File: src/rtl/seq_dibit_serializer.sv
// seq_dibit_serializer
//   Feeds the 2-bit-symbol sequence detectors. It accepts parallel words over
//   a valid/ready handshake and emits one dibit {A,B} per clock. A one-word
//   holding register sits behind the shift register, so back-to-back words
//   stream out with no idle symbols between them.
//
// Ports
//   clk        rising-edge clock
//   clr        asynchronous reset, active low
//   flush      synchronous clear of the shifter and the holding register
//   in_data    parallel input word (DATA_W bits)
//   in_valid   in_data is valid
//   in_ready   a word can be accepted this cycle (driven only by registers)
//   A, B       current symbol; A is the more significant bit
//   sym_valid  {A,B} carries a real symbol
//   sym_last   the current symbol is the last dibit of its word
//   busy       sym_valid | holding register occupied
module seq_dibit_serializer #(
  parameter int unsigned DATA_W    = 8,
  parameter bit          MSB_FIRST = 1'b1,
  parameter logic [1:0]  IDLE_SYM  = 2'b00
) (
  input  logic              clk,
  input  logic              clr,
  input  logic              flush,
  input  logic [DATA_W-1:0] in_data,
  input  logic              in_valid,
  output logic              in_ready,
  output logic              A,
  output logic              B,
  output logic              sym_valid,
  output logic              sym_last,
  output logic              busy
);

  localparam int unsigned N     = DATA_W / 2;
  localparam int unsigned CW    = $clog2(N + 1);
  localparam logic [CW-1:0] N_CNT = CW'(N);
  localparam logic [CW-1:0] ONE   = CW'(1);

  logic [DATA_W-1:0] shreg;
  logic [DATA_W-1:0] shifted;
  logic [DATA_W-1:0] hold;
  logic              hold_v;
  logic [CW-1:0]     cnt;
  logic [1:0]        head;
  logic              accept;

  // The outgoing dibit always sits at the head end of the shifter; the
  // shift direction follows the dibit order.
  always_comb begin
    head    = '0;
    shifted = '0;
    if (MSB_FIRST) begin
      head    = shreg[DATA_W-1 -: 2];
      shifted = {shreg[DATA_W-3:0], 2'b00};
    end else begin
      head    = shreg[1:0];
      shifted = {2'b00, shreg[DATA_W-1:2]};
    end
  end

  assign in_ready  = ~hold_v;
  assign accept    = in_valid & ~hold_v;
  assign sym_valid = (cnt != '0);
  assign sym_last  = (cnt == ONE);
  assign busy      = sym_valid | hold_v;
  assign {A, B}    = sym_valid ? head : IDLE_SYM;

  always_ff @(posedge clk or negedge clr) begin
    if (!clr) begin
      shreg  <= '0;
      hold   <= '0;
      hold_v <= 1'b0;
      cnt    <= '0;
    end else if (flush) begin
      // A word accepted on this edge is deliberately discarded.
      shreg  <= '0;
      hold_v <= 1'b0;
      cnt    <= '0;
    end else if (cnt == '0) begin
      if (accept) begin
        shreg <= in_data;
        cnt   <= N_CNT;
      end
    end else if (cnt != ONE) begin
      shreg <= shifted;
      cnt   <= cnt - ONE;
      if (accept) begin
        hold   <= in_data;
        hold_v <= 1'b1;
      end
    end else begin
      // Last dibit on display: refill from hold first (in_ready is low
      // whenever hold is occupied), else straight from the input.
      if (hold_v) begin
        shreg  <= hold;
        hold_v <= 1'b0;
        cnt    <= N_CNT;
      end else if (accept) begin
        shreg <= in_data;
        cnt   <= N_CNT;
      end else begin
        shreg <= '0;
        cnt   <= '0;
      end
    end
  end

endmodule

File: config.mk
export PLATFORM = ihp-sg13g2
export DESIGN_NAME = seq_dibit_serializer
export DESIGN_NICKNAME = d
export VERILOG_FILES = /design/src/rtl/seq_dibit_serializer.sv
export SDC_FILE = /design/constraint.sdc
export NUM_CORES = 1
export LEC_CHECK = 0
export BUFFER_PORTS_ARGS = -buffer_cell sg13g2_buf_2
export CAP_MARGIN = 25
export CORE_MARGIN = 20
export CORE_UTILIZATION = 25
export DETAILED_ROUTE_END_ITERATION = 7
export HOLD_SLACK_MARGIN = 0.15
export PLACE_DENSITY = 0.43
export SYNTH_ARGS = -nofsm -noshare
export SYNTH_HDL_FRONTEND = slang
export SYNTH_SLANG_ARGS = --single-unit
File: constraint.sdc
create_clock -name clk -period 1.08 [get_ports clk]
set_clock_uncertainty 0.15 [all_clocks]
set_input_delay 0.216 -clock clk [delete_from_list [all_inputs] [get_ports clk]]
set_output_delay 0.216 -clock clk [all_outputs]
set_load 0.01 [all_outputs]
==> results.cfg, run 1 <==
[detailed_routing]
wl_metal2_um = 1930
route.metal3.wl_um = 1960
viasPerCell = 5.63
wl_metal4_um = 34
wl_um = 3930
dr.first_iter.drc_count = 37
ant_nets = 0
route.detailed.drc = 0
drtPass1Iterations = 4
num_vias = 895
avgRoutedWirePerCell_um = 24.7

[clock_network]
htree_levels = 2
clk_latency_ns = 0.19
cts_tree = done
clock_sinks = 20
clockBufferDepth = 2
cts_buffers = 5
clock-root-buffer = buf_4
path_clk_slew_ns = 0.04

[final_layout]
fin_nets = 173
n_fill_cell = 487
drive_above_1_share = 0.283
final_cell_mix = 23 x buf_2, 18 x dfrbpq_1, 17 x buf_1
final_common_cell = buf_2
diodes = 0
syn2layout_area_growth_pct = 31.6

[timing]
relSlewSlack = 0.945
drv_fanout = 0
hold_violations = 0
fin_ws_ns = -0.0536
clock.fmax_mhz = 882
setup_tns_ns = -0.167
slew_viol_final = 0
finalSetupViolCount = 5
worst_pin_slew_ns = 0.137
rsz0062_at_grt = true
period_minus_slack_ns = 1.13
period_share = 1.05

[grt]
antenna_found_initial = 0
grtUsageTotal = 0.0343
grt-ovfl-total = 0
grt_pass1_vias = 975
grt_pass1_wl_um = 6060
grt_max_degree = 9

[critical_path]
critPathKind = reg2out
worstPathRequired_ns = 0.71
cp-start-kind = register
critical_path.endpoint_type = output pin
critPathArrivalTime_ns = 0.77
path_max_fanout = 4

[floorplan]
die_y_um = 127
die-area_sq_mm = 0.0162
ios = 18
nWellTaps = 0
die_w_um = 127
rows = 22
start_util = 0.264
core_area_sq_mm = 0.00722

[synth]
yosysWarnings = 1
synth.cell_area_sq_mm = 0.00191
avgSynthCellArea_sq_um = 18.2
synth_ff_type = dfrbpq_1
synth_cells = 105
synth-seq-area-share = 0.514
synth_seq_cells = 20
synth_fp_nets = 117
synth.distinct_cells = 20

[power]
irDropWorstVdd_uv = 4530
p_per_area_mw_per_mm2 = 816
p_total_mw = 2.05
p_leak_nw = 307

[status]
violations = negative setup slack
status = complete, but fails checks

[flow_run]
cap_violations = 0

[placement]
post-place-ws_ns = -0.0497
hpwl_um = 2890
place_congestion = 0.480
io_buffer_count = 17

[min_path]
hold_class = in2reg
-- area by class of cell --
| type | instances | area (sq um) | share of cell area |
|---|---|---|---|
| clock buffer | 5 | 72.6 | 0.0289 |
| inverter | 6 | 41.7 | 0.0166 |
| multi-input combinational | 73 | 827 | 0.330 |
| sequential | 20 | 983 | 0.392 |
| timing repair buffer | 55 | 584 | 0.233 |
-- power by group --
| part | switching [mW] | internal [mW] |
|---|---|---|
| logic | 0.167 | 0.248 |
| registers | 0.0614 | 1.24 |
| clock network | 0.166 | 0.170 |
-- metal layers --
layer	vias to the layer above	GRT usage	part of all wire
Metal5	-	0	0
Metal4	0	0	0.0087
Metal3	4	0.0622	0.50
Metal2	404	0.0762	0.49
Metal1	487	-	-
-- registers in the layout, indices dropped and copies added, names as in the netlist --
name / count
shreg: 8
cnt: 3
hold: 8
hold_v: 1
-- kinds of logic after synthesis --
logic type	after synthesis	synth area share
AND/OR/NAND/NOR	43	0.203
flip-flops	20	0.514
multiplexers	16	0.152
AO/OA/AOI/OAI	14	0.0750
buffers and inverters	12	0.0561
-- worst max-delay path, stage by stage (launching register included) --
cell      delay (ns)
dfrbpq_2        0.19
nor2_2          0.09
inv_2           0.05
nor2_2          0.09
nand2_1         0.07
buf_2           0.09
-- cell usage after synthesis, types with 2 or more instances --
| master | instances | share of area |
|---|---|---|
| nor2_2 | 2 | 0.011 |
| nor3_1 | 7 | 0.033 |
| dfrbpq_1 | 20 | 0.51 |
| buf_1 | 3 | 0.011 |
| nor2_1 | 9 | 0.034 |
| a21oi_1 | 4 | 0.019 |
| nor2b_1 | 3 | 0.014 |
| and3_1 | 6 | 0.040 |
| inv_1 | 5 | 0.014 |
| nand2_1 | 13 | 0.049 |
| mux2_1 | 16 | 0.15 |
| a22oi_1 | 9 | 0.051 |
-- per-stage QoR --
stage | utilization | hold WS, ns | cell area, sq um | std cells
floorplan | - | 0.142 | 1910 | 105
global placement | 0.300 | 0.154 | 2170 | 135
detailed placement | 0.300 | 0.160 | 2170 | 135
CTS | 0.338 | 0.153 | 2440 | 153
global route | 0.347 | 0.170 | 2510 | 159
finish | 0.347 | 0.155 | 2510 | 159
-- repair_timing --
action / in CTS / in global routing
endpoints found under the hold margin: 14 / 0
setup buffers: 4 / 6
setup endpoints to repair: 5 / 10
gates cloned: 0 / 0
pin swaps: 4 / 4
gates resized for setup: 8 / 4
hold buffers: 9 / 0
-- worst paths after layout --
kind,startpoint,endpoint,slack (ns),cells after the start
min in group asynchronous,clr,shreg[2],0.45,2
worst min-delay path,flush,hold_v,0.16,3
max in group asynchronous,clr,shreg[4],0.12,3
worst min register to register,hold[6],hold[6],0.17,1
worst max register to register,cnt[1],shreg[7],0.05,6
worst max-delay path,cnt[1],busy,-0.05,5
Power figures use the tool's default switching activity.
==> inputs of run 2 (changes only) <==
--- a/config.mk
+++ b/config.mk
@@ -7,7 +7,6 @@
 export LEC_CHECK = 0
 export BUFFER_PORTS_ARGS = -buffer_cell sg13g2_buf_2
 export CAP_MARGIN = 25
-export CORE_MARGIN = 20
 export CORE_UTILIZATION = 25
 export DETAILED_ROUTE_END_ITERATION = 7
 export HOLD_SLACK_MARGIN = 0.15
@@ -15,3 +14,4 @@
 export SYNTH_ARGS = -nofsm -noshare
 export SYNTH_HDL_FRONTEND = slang
 export SYNTH_SLANG_ARGS = --single-unit
+export TNS_END_PERCENT = 50
==> run 2 against run 1 <==
The run still ends with negative setup slack unresolved. Worst hold slack improved by 0.0093 ns. Global-route usage is 0.45 points higher. Clock power increased by 3%. First-iteration DRC count decreased by 16%. Sequential share of layout area decreased by 0.46 points. Clock-buffer cell count stayed put. Via count is 1.7% higher. Sequential power about the same. Maximum frequency decreased by 4.3%. Cell count shrank 0.63%. Worst setup slack got worse by 0.051 ns. Highest routed layer unchanged.
==> results.cfg, run 2 (synthesis results as in run 1) <==
[placement]
hpwl_um = 2830
io_buffer_count = 17
place_congestion = 0.466
post-place-ws_ns = -0.0331

[power]
p_leak_nw = 308
p_per_area_mw_per_mm2 = 821
irDropWorstVdd_uv = 5350

[grt]
grt-ovfl-total = 0
grt_max_degree = 9
antenna_found_initial = 0
grtUsageTotal = 0.0387
grt_pass1_wl_um = 6270
grt_pass1_vias = 994

[detailed_routing]
wl_um = 4000
viasPerCell = 5.76
num_vias = 910
drtPass1Iterations = 4
ant_nets = 0
wl_metal4_um = 8
wl_metal2_um = 2050
dr.first_iter.drc_count = 31
route.metal3.wl_um = 1940
route.detailed.drc = 0
avgRoutedWirePerCell_um = 25.3

[critical_path]
crit_start = cnt[1]
cp-start-kind = register
r2r_cells = 6
r2r_end = hold[3]
critPathArrivalTime_ns = 0.82
critPathKind = reg2out
worstPathRequired_ns = 0.71
slowest_stage = dfrbpq_2
r2r_setup_slack_ns = 0.03
cpMostUsedCell = nor2_2
critical_path.endpoint_type = output pin
path_max_fanout = 4
cp_cell_sequence = nor2_2 -> inv_2 -> nor2_2 -> nand2_2 -> buf_2
critPathMaxStageDelay_ns = 0.19
r2r-start = cnt[2]

[final_layout]
drive_above_1_share = 0.316
diodes = 0
largest_registers = hold x8, shreg x8, cnt x3
syn2layout_area_growth_pct = 33.4
final_common_cell = buf_2
final_cell_mix = 25 x buf_2, 17 x dfrbpq_1, 16 x mux2_1
fin_nets = 172
n_fill_cell = 474

[timing]
period_minus_slack_ns = 1.18
rsz0062_at_grt = true
fin_hold_ws_ns = 0.164
fin_ws_ns = -0.105
period_share = 1.10
worst_pin_slew_ns = 0.226
finalSetupViolCount = 5
drv_fanout = 0
hold_violations = 0
slew_viol_final = 0
setup_tns_ns = -0.425
clock.fmax_mhz = 844
relSlewSlack = 0.910

[status]
violations = negative setup slack
status = complete, but fails checks

[clock_network]
clk_latency_ns = 0.19
cts_tree = done
clock-root-buffer = buf_4
cts_buffers = 5
clock_sinks = 20
htree_levels = 2
path_clk_slew_ns = 0.05
clockBufferDepth = 2

[flow_run]
cap_violations = 0

[floorplan]
die_w_um = 122
die-area_sq_mm = 0.0150
nWellTaps = 0
start_util = 0.264
core_area_sq_mm = 0.00722
die_y_um = 122
rows = 22
ios = 18

[min_path]
min_to = hold_v
min-delay-start = flush
min_path_cells = 3
hold_class = in2reg
run 2: changes by cell type in the layout (fill, tap and decap cells not counted):
cell	before	now
a21oi_1	4	3
a21oi_2	0	1
nand2_1	12	11
buf_8	2	4
buf_4	9	7
buf_1	17	13
nand2_2	1	2
dfrbpq_2	2	3
dlygate4sd3_1	9	10
buf_2	23	25
dfrbpq_1	18	17
run 2: worst max-delay path by stage:
stage / slack [ns] / end
2_1_floorplan: -0.05 / hold[0]
3_3_place_gp: -0.03 / shreg[6]
5_1_grt: -0.16 / sym_valid
3_5_place_dp: -0.03 / shreg[2]
4_1_cts: -0.11 / busy
6_report: -0.10 / busy
run 2: timing repair:
| action | in CTS | in global routing |
|---|---|---|
| hold buffers | 10 | 0 |
| resized for setup | 8 | 11 |
| endpoints found under the hold margin | 15 | 0 |
| cloned | 0 | 0 |
| setup endpoints to repair | 5 | 15 |
| setup buffers | 10 | 3 |
| pin swaps | 4 | 5 |
run 2: power by group:
part | internal [mW] | total [mW] | switching (mW)
clock | 0.171 | 0.347 | 0.176
combinational | 0.263 | 0.440 | 0.177
sequential | 1.24 | 1.30 | 0.0653
total | 1.67 | 2.09 | 0.419
run 2: layout make-up:
type	instances	area [sq um]	area share
clock buffer	5	72.6	0.0285
inverter	6	41.7	0.0164
multi-input combinational	73	836	0.329
sequential	20	985	0.387
timing repair buffer	54	608	0.239
run 2: critical path, delay by kind of cell, from the launching register on:
kind | cells | cell delay [ns]
flops | 1 | 0.19
simple gates | 3 | 0.29
buf+inv | 2 | 0.15
run 2: per-layer routing:
layer / global-route usage / part of all wire / vias to the layer above
Metal4: 0 / 0.0020 / 0
Metal2: 0.0915 / 0.51 / 418
Metal1: - / - / 488
Metal5: 0 / 0 / -
Metal3: 0.0662 / 0.49 / 4
run 2: stage by stage:
| stage | std cells | util | power, mW | cell area [sq um] |
|---|---|---|---|---|
| 5_1_grt | 158 | 0.352 | 2.18 | 2540 |
| 6_report | 158 | 0.352 | 2.09 | 2540 |
| 2_1_floorplan | 105 | - | 1.54 | 1910 |
| 3_3_place_gp | 134 | 0.300 | 1.67 | 2160 |
| 4_1_cts | 159 | 0.346 | 2.08 | 2500 |
| 3_5_place_dp | 134 | 0.300 | 1.67 | 2160 |
